File: config.mk
export PLATFORM = asap7
export DESIGN_NAME = spi_slave_resp
export DESIGN_NICKNAME = d
export VERILOG_FILES = /design/src/rtl/spi_pkg.sv /design/src/rtl/sync_edge.sv /design/src/rtl/spi_slave_resp.sv
export SDC_FILE = /design/constraint.sdc
export NUM_CORES = 1
export LEC_CHECK = 0
export BUFFER_PORTS_ARGS = -buffer_cell BUFx2_ASAP7_75t_R
export CELL_PAD_IN_SITES_DETAIL_PLACEMENT = 1
export CELL_PAD_IN_SITES_GLOBAL_PLACEMENT = 1
export CORE_MARGIN = 1.5
export CORE_UTILIZATION = 47
export CORNER = TC
export CTS_CLUSTER_SIZE = 10
export DETAILED_ROUTE_END_ITERATION = 16
export GPL_ROUTABILITY_DRIVEN = 0
export PLACE_DENSITY = 0.83
export SLEW_MARGIN = 20
export SYNTH_ARGS = -nofsm -noshare
export SYNTH_HDL_FRONTEND = slang
export SYNTH_SLANG_ARGS = --single-unit
File: constraint.sdc
# times in ps, capacitances in fF
create_clock -name sys_clk -period 290 [get_ports sys_clk]
set_clock_uncertainty 20 [all_clocks]
set_input_delay 58 -clock sys_clk [delete_from_list [all_inputs] [get_ports sys_clk]]
set_output_delay 58 -clock sys_clk [all_outputs]
set_load 2 [all_outputs]
File: src/rtl/spi_pkg.sv
// Shared definitions for the SPI mode-0 responder: FSM states and default frame parameters.
package spi_pkg;

    localparam int unsigned SPI_DATA_W     = 8;
    localparam logic [7:0]  SPI_DEFAULT_TX = 8'hFF;

    typedef enum logic [1:0] {
        IDLE   = 2'd0,
        LOAD   = 2'd1,
        ACTIVE = 2'd2
    } state_t;

endpackage

File: src/rtl/sync_edge.sv
// Two-flop synchronizer for an asynchronous pin, plus an edge flop producing registered
// one-cycle rise/fall pulses aligned with the synchronized level.
module sync_edge #(
    parameter logic RST_VAL = 1'b0
) (
    input  logic clk,
    input  logic rst,
    input  logic d,
    output logic level,
    output logic rise,
    output logic fall
);

    logic meta;
    logic sync;

    always_ff @(posedge clk) begin
        if (rst) begin
            meta  <= RST_VAL;
            sync  <= RST_VAL;
            level <= RST_VAL;
            rise  <= 1'b0;
            fall  <= 1'b0;
        end else begin
            meta  <= d;
            sync  <= meta;
            level <= sync;
            rise  <= sync & ~level;
            fall  <= ~sync & level;
        end
    end

endmodule

File: src/rtl/spi_slave_resp.sv
// SPI mode-0 responder oversampled in the sys_clk domain: receives MSB-first bytes on MOSI
// and shifts out bytes from a one-entry holding register (DEFAULT_TX when empty) on MISO.
module spi_slave_resp
    import spi_pkg::*;
#(
    parameter int unsigned       DATA_W     = SPI_DATA_W,
    parameter logic [DATA_W-1:0] DEFAULT_TX = DATA_W'(SPI_DEFAULT_TX)
) (
    input  logic              sys_clk,
    input  logic              sys_rst,
    input  logic              spi_SCLK,
    input  logic              spi_MOSI,
    input  logic              spi_SS_n,
    output logic              spi_MISO,
    output logic              spi_MISO_oe,
    input  logic [DATA_W-1:0] tx_data,
    input  logic              tx_valid,
    output logic              tx_ready,
    output logic [DATA_W-1:0] rx_data,
    output logic              rx_valid,
    output logic              underrun,
    output logic              abort
);

    localparam int unsigned      CNT_W    = (DATA_W > 1) ? $clog2(DATA_W) : 1;
    localparam logic [CNT_W-1:0] LAST_BIT = CNT_W'(DATA_W - 1);

    logic sclk_level, sclk_rise, sclk_fall;
    logic mosi_level, mosi_rise, mosi_fall;
    logic ss_level, ss_rise, ss_fall;

    sync_edge #(.RST_VAL(1'b0)) u_sclk (
        .clk(sys_clk), .rst(sys_rst), .d(spi_SCLK),
        .level(sclk_level), .rise(sclk_rise), .fall(sclk_fall)
    );

    sync_edge #(.RST_VAL(1'b0)) u_mosi (
        .clk(sys_clk), .rst(sys_rst), .d(spi_MOSI),
        .level(mosi_level), .rise(mosi_rise), .fall(mosi_fall)
    );

    // Reset to "selected" so a reset with SS_n already low never fakes a select edge;
    // the resulting rise after reset with SS_n high lands harmlessly in IDLE.
    sync_edge #(.RST_VAL(1'b0)) u_ss (
        .clk(sys_clk), .rst(sys_rst), .d(spi_SS_n),
        .level(ss_level), .rise(ss_rise), .fall(ss_fall)
    );

    logic unused_sync;
    assign unused_sync = ^{sclk_level, ss_level, mosi_rise, mosi_fall};

    state_t            state;
    logic [CNT_W-1:0]  bit_cnt;
    logic              frame_done;
    logic              chained;
    logic              pend_pop;
    logic              pend_under;
    logic [DATA_W-1:0] shift_reg;
    logic [DATA_W-1:0] rx_shift;
    logic [DATA_W-1:0] hold_data;

    // A chained LOAD only peeks at the holding register; the pop or underrun is committed
    // on the first SCLK rise of that byte, so a frame ending at SS_n rise loses nothing.
    always_ff @(posedge sys_clk) begin
        if (sys_rst) begin
            state       <= IDLE;
            bit_cnt     <= '0;
            frame_done  <= 1'b0;
            chained     <= 1'b0;
            pend_pop    <= 1'b0;
            pend_under  <= 1'b0;
            shift_reg   <= '0;
            rx_shift    <= '0;
            hold_data   <= '0;
            spi_MISO    <= 1'b1;
            spi_MISO_oe <= 1'b0;
            tx_ready    <= 1'b1;
            rx_data     <= '0;
            rx_valid    <= 1'b0;
            underrun    <= 1'b0;
            abort       <= 1'b0;
        end else begin
            rx_valid <= 1'b0;
            underrun <= 1'b0;
            abort    <= 1'b0;

            if (tx_valid && tx_ready) begin
                hold_data <= tx_data;
                tx_ready  <= 1'b0;
            end

            if (ss_rise) begin
                state       <= IDLE;
                bit_cnt     <= '0;
                frame_done  <= 1'b0;
                chained     <= 1'b0;
                pend_pop    <= 1'b0;
                pend_under  <= 1'b0;
                spi_MISO    <= 1'b1;
                spi_MISO_oe <= 1'b0;
                if (bit_cnt != '0) begin
                    abort <= 1'b1;
                end
            end else begin
                case (state)
                    IDLE: begin
                        if (ss_fall) begin
                            state       <= LOAD;
                            chained     <= 1'b0;
                            spi_MISO_oe <= 1'b1;
                        end
                    end
                    LOAD: begin
                        state      <= ACTIVE;
                        frame_done <= 1'b0;
                        if (!tx_ready) begin
                            shift_reg <= hold_data;
                            spi_MISO  <= hold_data[DATA_W-1];
                        end else begin
                            shift_reg <= DEFAULT_TX;
                            spi_MISO  <= DEFAULT_TX[DATA_W-1];
                        end
                        if (chained) begin
                            pend_pop   <= !tx_ready;
                            pend_under <= tx_ready;
                        end else if (!tx_ready) begin
                            tx_ready <= 1'b1;
                        end else begin
                            underrun <= 1'b1;
                        end
                    end
                    ACTIVE: begin
                        if (sclk_rise) begin
                            rx_shift <= {rx_shift[DATA_W-2:0], mosi_level};
                            if (bit_cnt == '0) begin
                                pend_pop   <= 1'b0;
                                pend_under <= 1'b0;
                                if (pend_pop) begin
                                    tx_ready <= 1'b1;
                                end
                                if (pend_under) begin
                                    underrun <= 1'b1;
                                end
                            end
                            if (bit_cnt == LAST_BIT) begin
                                rx_data    <= {rx_shift[DATA_W-2:0], mosi_level};
                                rx_valid   <= 1'b1;
                                bit_cnt    <= '0;
                                frame_done <= 1'b1;
                            end else begin
                                bit_cnt <= bit_cnt + CNT_W'(1);
                            end
                        end else if (sclk_fall) begin
                            if (frame_done) begin
                                state   <= LOAD;
                                chained <= 1'b1;
                            end else begin
                                shift_reg <= shift_reg << 1;
                                spi_MISO  <= shift_reg[DATA_W-2];
                            end
                        end
                    end
                    default: state <= IDLE;
                endcase
            end
        end
    end

endmodule
==> summary.md, run 1 <==
| Metric | Value |
|---|---|
| Outcome | `completed` |
| M2 WL | `259 um` |
| Critical path, cell by cell | `OR3x1 -> OR5x1 -> BUFx3 -> NAND2x1 -> OA211x2` |
| First-pass GRT wire length | `1060 um` |
| Layout fillers | `522` |
| Root buffer cell | `BUFx2` |
| TritonCTS Sinks | `58` |
| Largest stage delay on the critical path | `68 ps` |
| MaxCap Viol Count | `0` |
| Reg-to-reg slack, setup | `21 ps` |
| Die height | `11.6 um` |
| Post-CTS Resized | `0` |
| Crit path kind | `flip-flop to flip-flop` |
| Cells on worst reg2reg path | `5` |
| DRT iter0 DRCs | `79` |
| RSZ-0062 raised after global routing | `false` |
| Fmax | `3720 MHz` |
| End of the worst register-to-register path | `rx_data[5]` |
| Max-slew headroom | `0.637` |
| Leakage power | `37.5 nW` |
| CTS tree | `built` |
| Worst EP required | `319 ps` |
| DR vias | `2378` |
| Grt total ovfl | `0` |
| Layout area overhead | `15.6%` |
| CP Launch Type | `flip-flop` |
| Cell family with most CP delay | `simple AND/OR/NAND/NOR gates` |
| Fin util | `0.562` |
| Synth Cell Area | `34.7 sq um` |
| Most common library cell in the layout ignoring fill and taps | `DFFHQNx1` |
| Post-DP Area | `38.3 sq um` |
| Routed WL per cell | `1.71 um` |
| Largest net degree at the start of global routing | `35` |
| Nets | `317` |
| Cell Rows | `31` |
| Area of the multi-input gates | `14.7 sq um` |
| Yosys warns | `1` |
| DRT antenna net count | `0` |
| Router iterations before antenna repair | `2` |
| Final hold slack | `7.14 ps` |
| Total power | `414 uW` |
| Slew Viols, Final | `0` |
| WL final | `631 um` |
| Clk pin slew, worst setup/hold paths | `29 ps` |
| Syn_area_per_cell | `0.135 sq um` |
| Num ports | `28` |
| Fin. Hold Viols | `0` |
| Post-Syn Instances | `257` |
| Core Footprint | `71.4 sq um` |
| Sum of negative setup slack | `0 ps` |
| Critical Path AT | `298 ps` |
| Pwr Density | `10300 mW/mm^2` |
| Initial Utilization | `0.486` |
| Register area | `16.9 sq um` |
| Critical path depth in cells | `5` |
| Main flop type after synthesis | `DFFHQNx1` |
| Worst-path maximum fanout | `16` |
| HPWL Detailed | `443 um` |
| Vias per inst | `6.44` |
| Share of layout cells above drive strength 1 | `0.394` |
| M4 Wirelength | `55 um` |
| Hold path startpoint | `tx_data[2]` |
| # port buffers | `27` |
| Total CTS buffers | `9` |
| Worst Setup SP | `bit_cnt[1]` |
| Min cycle time layout | `269 ps` |
| CP max stage cell | `DFFHQNx1` |
| Netlist cell types | `28` |
| Worst Tran Pin Value | `116 ps` |
| Synth area leader | `DFFHQNx1` |
| Crit path capture | `rx_data[5]` |
| CP endpoint kind | `flip-flop` |
| Maximum root-to-sink buffer count | `2` |
| RR Startpoint | `bit_cnt[1]` |
| Die W | `11.6 um` |
| Register area share after synthesis | `0.487` |
| Most frequent cells in the layout | `58 x DFFHQNx1, 47 x BUFx2, 39 x INVx1` |
| Syn_nets | `271` |
| Top Registers | `hold_data x8, rx_data x8` |
| Setup Viol. Count Final | `0` |
| Clk Latency, worst-skew pair | `61 ps` |
| H-tree levels | `3` |
| Via count of the first global-routing pass | `2323` |
| Synth async-reset ratio | `0` |
| Die ar. | `134 sq um` |
| Worst hold path type | `primary input to flip-flop` |
| M3 Wirelength | `296 um` |
| Total track usage | `0.0602` |
| Final instance area | `40.2 sq um` |
| Dominant cells by area after synthesis | `DFFHQNx1 49%, OA211x2 12%, NAND2x1 7.3%` |
| Max VDD drop | `2.03 mV` |
| Fin crit share | `0.927` |
| Worst path bufs/invs | `1` |
| Inserted Diodes | `0` |
| Top-area cell type share of the netlist area | `0.487` |
| Drt drc | `0` |
| Post-synthesis register bit count | `58` |
[final cells by class]
type | count | share of cell area
sequential | 58 | 0.421
multi-input combinational | 144 | 0.366
clock buffer | 13 | 0.0258
inverter | 42 | 0.0468
timing repair buffer | 48 | 0.0915
tap | 62 | 0.0450
clock inverter | 2 | 0.00363
[cell usage after synthesis, types with 2 or more instances]
cell type and number:
DFFHQNx1 58, INVx1 39, OA211x2 36, NAND2x1 29, AND2x2 13, OR3x1 11
AND3x1 10, BUFx2 9, NOR2x1 9, AOI21x1 6, OR4x1 6, AO21x1 4
OAI21x1 4, INVx2 3, OR5x1 3, AND4x1 2, AO221x1 2, BUFx3 2
OA21x2 2
[logic make-up (layout without fill, tap and decap cells)]
| family | Yosys count | count (layout) | share of synthesized area |
|---|---|---|---|
| simple gates | 86 | 86 | 0.225 |
| flops | 58 | 58 | 0.487 |
| compound gates | 57 | 57 | 0.193 |
| buf+inv | 55 | 105 | 0.0898 |
| xor+xnor | 1 | 1 | 0.00462 |
[where the power goes]
group / internal [mW] / leakage, nW / switching [mW] / total [mW]
Combinational: 0.0168 / 23.5 / 0.0155 / 0.0324
Sequential: 0.241 / 12.8 / 0.00372 / 0.245
Clock: 0.0528 / 1.18 / 0.0839 / 0.137
[timing repair]
action / 4_1_cts / 5_1_grt
endpoints found under the hold margin: 3 / 6
setup buffers: 0 / 0
setup endpoints to repair: 0 / 0
hold buffers: 3 / 6
[metrics by stage]
step / cells / worst slack, ps
finish: 369 / 21.2
detailed placement: 345 / 24.5
global placement: 345 / 26.0
floorplan: 257 / 22.1
global route: 369 / 11.6
CTS: 363 / 21.3
[routing by layer]
metal  up-vias  share of wire  track usage
M1         968              -            -
M2        1281           0.41        0.133
M3         105           0.47        0.113
M4          24          0.087       0.0253
M5           0          0.032       0.0246
M6           0              0            0
M7           -              0            0
[worst reg2reg max path, stage by stage, from the launching register on]
cell and delay (ps):
DFFHQNx1 68, OR3x1 38, OR5x1 48, BUFx3 35, NAND2x1 20, OA211x2 28
[how the worst min path moves through the flow]
| stage | slack, ps | cells after the start | to |
|---|---|---|---|
| 6_report | 7 | 2 | hold_data[2] |
| 5_1_grt | 0.9 | 2 | hold_data[2] |
| 4_1_cts | 2 | 2 | hold_data[4] |
| 3_5_place_dp | 30 | 1 | u_mosi.sync |
| 3_3_place_gp | 29 | 1 | u_mosi.sync |
| 2_1_floorplan | 29 | 1 | u_mosi.level |
(Power assumes the default switching activity.)
==> run 2, diff against run 1 <==
CELL_PAD_IN_SITES_GLOBAL_PLACEMENT = 2   (was 1)
CORE_UTILIZATION = 39   (was 47)
==> summary.md, run 2 (synthesized netlist as in run 1, its figures left out) <==
| Metric | Value |
|---|---|
| Num ports | `28 (unchanged)` |
| Vias per inst | `6.23 (-3.3%)` |
| Top Registers | `hold_data x8, rx_data x8` |
| Worst Tran Pin Value | `68.4 ps (-47.7 ps)` |
| Setup WS pre-CTS | `26.6 ps (+2.10 ps)` |
| Final instance area | `41.3 sq um (+2.9%)` |
| Total CTS buffers | `9 (unchanged)` |
| Worst-path maximum fanout | `16 (unchanged)` |
| Max-slew headroom | `0.786 (+0.149)` |
| Outcome | `completed` |
| Slew Viols, Final | `0 (unchanged)` |
| Total power | `474 uW (+15%)` |
| DRT iter0 DRCs | `90 (+14%)` |
| Sum of negative setup slack | `0 ps (unchanged)` |
| Postcts setup bufs | `0 (unchanged)` |
| Layout fillers | `593 (+14%)` |
| WL final | `676 um (+7.1%)` |
| Clk Latency, worst-skew pair | `63 ps (about the same)` |
| Setup Viol. Count Final | `0 (unchanged)` |
| Die height | `12.4 um (+7.2%)` |
| Placed cells | `351 (+1.7%)` |
| H-tree levels | `3 (unchanged)` |
| RSZ-0062 raised after global routing | `false` |
| Fin util | `0.479 (-0.0831)` |
| Fin crit share | `0.912 (-0.0147)` |
| # port buffers | `27 (unchanged)` |
| Largest stage delay on the critical path | `69 ps (about the same)` |
| Total track usage | `0.0549 (-0.00531)` |
| Post-CTS Resized | `0 (unchanged)` |
| CP max stage cell | `DFFHQNx1` |
| Crit path kind | `flip-flop to flip-flop` |
| Largest net degree at the start of global routing | `35 (unchanged)` |
| Min cycle time layout | `264 ps (-4.27 ps)` |
| MaxCap Viol Count | `0 (unchanged)` |
| Max VDD drop | `2.78 mV (+37%)` |
| Critical Path AT | `295 ps (-2 ps)` |
| Fin. Hold Viols | `0 (unchanged)` |
| Share of layout cells above drive strength 1 | `0.404 (+0.00971)` |
| Inserted Diodes | `0 (unchanged)` |
| Grt total ovfl | `0 (unchanged)` |
| Critical path, cell by cell | `OR3x1 -> OR5x1 -> BUFx3 -> NAND2x1 -> OA211x2` |
| Drt drc | `0 (unchanged)` |
| Cell Rows | `34 (+9.7%)` |
| Via count of the first global-routing pass | `2283 (-1.7%)` |
| Root buffer cell | `BUFx2` |
| Die W | `12.4 um (+7.2%)` |
| Router iterations before antenna repair | `4 (+2)` |
| Most frequent cells in the layout | `58 x DFFHQNx1, 50 x BUFx2, 39 x INVx1` |
| CP Launch Type | `flip-flop` |
| Final WS setup | `25.5 ps (+4.27 ps)` |
| Maximum root-to-sink buffer count | `2 (unchanged)` |
| Post-DP Area | `38.5 sq um (+0.61%)` |
| Final hold slack | `8.54 ps (+1.40 ps)` |
| Nets | `321 (+1.3%)` |
| Die ar. | `155 sq um (+15%)` |
| Worst EP required | `321 ps (+2 ps)` |
| CTS tree | `built` |
| Initial Utilization | `0.403 (-0.0837)` |
| First-pass GRT wire length | `1050 um (-0.38%)` |
| Clk pin slew, worst setup/hold paths | `30 ps (about the same)` |
| CP endpoint kind | `flip-flop` |
| HPWL Detailed | `472 um (+6.6%)` |
| Pwr Density | `11500 mW/mm^2 (+11%)` |
| Worst hold path type | `primary input to flip-flop` |
| TritonCTS Sinks | `58 (unchanged)` |
| Most common library cell in the layout ignoring fill and taps | `DFFHQNx1` |
| DR vias | `2367 (-0.46%)` |
| Core Footprint | `86.3 sq um (+21%)` |
| Routed WL per cell | `1.78 um (+4.0%)` |
| Layout area overhead | `19.0%` |
| Post-route insts no fill | `380 (+3.0%)` |
| Fmax | `3780 MHz (+1.6%)` |
| Leakage power | `39.1 nW (+4.3%)` |
| DRT antenna net count | `0 (unchanged)` |
-- run 2: layout make-up --
| cell class | instances | area, sq um | share of cell area |
|---|---|---|---|
| clock inverter | 2 | 0.146 | 0.00353 |
| multi-input combinational | 144 | 14.7 | 0.356 |
| timing repair buffer | 52 | 4.02 | 0.0974 |
| inverter | 42 | 1.88 | 0.0455 |
| tap | 68 | 1.98 | 0.0480 |
| sequential | 58 | 16.9 | 0.409 |
| clock buffer | 14 | 1.69 | 0.0409 |
-- run 2: path summary, 6_finish.rpt --
path / slack, ps / end / cells after the start / start
setup / recovery: 26 / rx_data[0] / 5 / bit_cnt[1]
hold / removal: 9 / u_mosi.meta / 3 / spi_MOSI
setup reg to reg: 26 / rx_data[0] / 5 / bit_cnt[1]
hold reg to reg: 25 / u_sclk.sync / 1 / u_sclk.meta
-- run 2: worst max-delay path: cells and delay by family (launching register included) --
family                 cells  cell delay, ps
DFF                        1              69
buffers and inverters      1              34
AOI/OAI and AO/OA          1              28
and+or+nand+nor            3             101
-- run 2: per-layer routing --
layer | vias up | track usage | wire length (um)
M3 | 106 | 0.105 | 319
M4 | 25 | 0.0265 | 49
M5 | 0 | 0.0216 | 23
M1 | 977 | - | -
M2 | 1259 | 0.117 | 284
M7 | - | 0 | 0
M6 | 0 | 0 | 0
-- run 2: timing repair --
item	in CTS	in global routing
hold buffers	4	9
endpoints found under the hold margin	4	9
setup endpoints to repair	0	0
-- run 2: report_power, final --
part	switching, mW	internal [mW]	leakage [nW]
logic	0.0161	0.0175	24.0
clock network	0.0900	0.106	2.30
registers	0.00363	0.241	12.8
total	0.110	0.365	39.1
==> run 3, diff against run 2 <==
ABC_AREA = 1   (was unset)
PLACE_DENSITY = 0.82   (was 0.83)
==> summary.md, run 3 <==
| Metric | Value |
|---|---|
| Outcome | `completed` |
| Share of layout cells above drive strength 1 | `0.282 (-0.122)` |
| Die height | `13.1 um (+5.4%)` |
| Cells on worst reg2reg path | `7 (+2)` |
| Total power | `492 uW (+3.7%)` |
| Most frequent cells in the layout | `58 x DFFHQNx1, 48 x BUFx2, 44 x INVx1` |
| Synth async-reset ratio | `0 (unchanged)` |
| Hold path startpoint | `tx_data[6]` |
| Worst hold path type | `primary input to flip-flop` |
| Cell Rows | `36 (+5.9%)` |
| M2 WL | `312 um (+9.9%)` |
| Sum of negative setup slack | `0 ps (unchanged)` |
| Post-Syn Instances | `298 (+16%)` |
| Nets | `360 (+12%)` |
| XOR/XNOR Fraction of Synth Area | `0 (-0.00462)` |
| Setup Viol. Count Final | `0 (unchanged)` |
| M4 Usage GRT | `0.0233 (-0.00310)` |
| Grt total ovfl | `0 (unchanged)` |
| Inserted Diodes | `0 (unchanged)` |
| DRT antenna net count | `0 (unchanged)` |
| WL final | `677 um (+0.15%)` |
| HPWL Detailed | `493 um (+4.4%)` |
| Syn_area_per_cell | `0.134 sq um (-1.0%)` |
| TritonCTS Sinks | `58 (unchanged)` |
| Main flop type after synthesis | `DFFHQNx1` |
| Router iterations before antenna repair | `2 (-2)` |
| H-tree levels | `3 (unchanged)` |
| Post-synthesis register bit count | `58 (unchanged)` |
| Die W | `13.1 um (+5.4%)` |
| Setup WS pre-CTS | `20.4 ps (-6.16 ps)` |
| Core Footprint | `97.6 sq um (+13%)` |
| Max VDD drop | `2.27 mV (-18%)` |
| Synth Cell Area | `39.9 sq um (+15%)` |
| MaxCap Viol Count | `0 (unchanged)` |
| CP Launch Type | `flip-flop` |
| CP max stage cell | `DFFHQNx1` |
| Commonest cells post-synth | `58 x DFFHQNx1, 44 x INVx1, 43 x NAND2x1` |
| Fmax | `3630 MHz (-3.9%)` |
| Largest stage delay on the critical path | `83 ps (+14 ps)` |
| Syn_nets | `312 (+15%)` |
| RR Startpoint | `state[1]` |
| Synth area leader | `DFFHQNx1` |
| Vias per inst | `5.82 (-6.6%)` |
| Routed WL per cell | `1.60 um (-10%)` |
| Pwr Density | `10700 mW/mm^2 (-6.9%)` |
| Worst EP required | `318 ps (-3 ps)` |
| Most common library cell in the layout ignoring fill and taps | `DFFHQNx1` |
| Netlist cell types | `26 (-7.1%)` |
| Yosys warns | `1 (unchanged)` |
| GR Util M2 | `0.122 (+0.00467)` |
| CTS tree | `built` |
| Final WS setup | `14.9 ps (-10.6 ps)` |
| Total track usage | `0.0518 (-0.00311)` |
| Reg-to-reg slack, setup | `15 ps (-11 ps)` |
| DR vias | `2460 (+3.9%)` |
| Post-CTS Resized | `0 (unchanged)` |
| M3 Usage GRT | `0.0936 (-0.0109)` |
| Main combinational cell family by area after synthesis | `simple AND/OR/NAND/NOR gates` |
| Top Registers | `hold_data x8, rx_data x8` |
| Worst Hold Path EP | `hold_data[6]` |
| Clk pin slew, worst setup/hold paths | `30 ps (about the same)` |
| Layout fillers | `676 (+14%)` |
| Drt drc | `0 (unchanged)` |
| Fin. Hold Viols | `0 (unchanged)` |
| M4 Wirelength | `47 um (-4.1%)` |
| Max-slew headroom | `0.632 (-0.155)` |
| Min cycle time layout | `275 ps (+10.6 ps)` |
| End of the worst register-to-register path | `rx_shift[1]` |
| Via count of the first global-routing pass | `2422 (+6.1%)` |
| Worst Tran Pin Value | `118 ps (+49.5 ps)` |
| DRT iter0 DRCs | `45 (-50%)` |
| RSZ-0062 raised after global routing | `false` |
| Slew Viols, Final | `0 (unchanged)` |
| Top-area cell type share of the netlist area | `0.424 (-0.0627)` |
| Root buffer cell | `BUFx2` |
| Compound-Gate Fraction of Synth Area | `0.213 (+0.0198)` |
| Layout area overhead | `15.5%` |
| Num ports | `28 (unchanged)` |
| Post-synthesis simple-gate area fraction | `0.276 (+0.0507)` |
| Critical path, cell by cell | `INVx4 -> NAND2x2 -> NOR2x2 -> NAND2x2 -> BUFx6f -> NOR2x1 -> AOI211x1` |
| Cell count of the worst hold path | `2 (-1)` |
| Most used cell along the critical path | `NAND2x2` |
| Die ar. | `172 sq um (+11%)` |
| Worst-path maximum fanout | `22 (+6)` |
| Largest net degree at the start of global routing | `30 (-14%)` |
| Leakage power | `39.5 nW (+0.98%)` |
| First-pass GRT wire length | `1130 um (+7.1%)` |
| Register area share after synthesis | `0.424 (-0.0627)` |
| Synthesized-area fraction occupied by adder cells | `0 (unchanged)` |
| Crit path kind | `flip-flop to flip-flop` |
| Maximum root-to-sink buffer count | `2 (unchanged)` |
| # port buffers | `27 (unchanged)` |
| CP endpoint kind | `flip-flop` |
| M3 Wirelength | `299 um (-6.3%)` |
| Clk Latency, worst-skew pair | `62 ps (about the same)` |
| Critical Path AT | `303 ps (+8 ps)` |
| Initial Utilization | `0.408 (+0.00566)` |
| Gr busiest metal | `M2` |
| Count leader, synth | `DFFHQNx1` |
| Dominant cells by area after synthesis | `DFFHQNx1 42%, NAND2x1 9.4%, AOI21x1 6.4%` |
| Fin crit share | `0.949 (+0.0367)` |
| Postcts setup bufs | `0 (unchanged)` |
| Total CTS buffers | `9 (unchanged)` |
## run 3: cell count changes in the layout (fill, tap and decap cells not counted), sizes merged, moves of 15 or more
cell,delta
NOR2,+15
AOI21,+16
OA211,-28
OAI21,+16
NAND2,+16
NAND3,+16
## run 3: cells by family after synthesis
| group | count (synthesis) |
|---|---|
| and+or+nand+nor | 108 |
| AOI/OAI and AO/OA | 71 |
| buffers and inverters | 61 |
| DFF | 58 |
## run 3: worst max-delay path by stage
stage / from / endpoint / cells past startpoint
floorplan: state[1] / rx_data[4] / 7
global placement: state[0] / tx_ready / 6
detailed placement: state[0] / tx_ready / 6
CTS: state[1] / rx_shift[0] / 7
global route: state[1] / rx_shift[1] / 7
finish: state[1] / rx_shift[1] / 7
## run 3: power breakdown
| part | internal, mW | switching (mW) | total, mW | leakage [nW] |
|---|---|---|---|---|
| Combinational | 0.0303 | 0.0432 | 0.0735 | 25.0 |
| Clock | 0.0713 | 0.0921 | 0.163 | 1.65 |
| Sequential | 0.248 | 0.00710 | 0.255 | 12.8 |
| Total | 0.350 | 0.142 | 0.492 | 39.5 |
## run 3: per-stage QoR
step	instance area, sq um	cells	hold WS [ps]	util
5_1_grt	46.0	423	0.706	0.472
3_3_place_gp	43.9	397	28.9	0.449
3_5_place_dp	43.9	397	29.7	0.449
6_report	46.0	423	5.91	0.472
4_1_cts	45.5	416	1.06	0.466
2_1_floorplan	39.9	298	28.9	-
## run 3: layout make-up
type	instances	area, sq um	area share
Inverter	48	2.19	0.0475
Multi-Input combinational cell	179	19.5	0.423
Tap cell	72	2.10	0.0456
Sequential cell	58	16.9	0.367
Timing Repair Buffer	50	3.89	0.0845
Clock inverter	3	0.248	0.00538
Clock buffer	13	1.21	0.0263
## run 3: what timing repair did
action,in CTS,in global routing
endpoints found under the hold margin,3,7
hold buffers,3,7
setup endpoints to repair,0,0
## run 3: worst max-delay path, delay by kind of cell (launching register included)
kind	cells	cell delay, ps
AOI/OAI and AO/OA	1	16
buffers and inverters	2	54
DFF	1	83
and+or+nand+nor	4	80
## run 3: metal layers
| layer | vias to the layer above | share of wire |
|---|---|---|
| M1 | 1050 | - |
| M2 | 1316 | 0.46 |
| M3 | 75 | 0.44 |
| M4 | 19 | 0.069 |
| M5 | 0 | 0.025 |
| M6 | 0 | 0 |
| M7 | - | 0 |
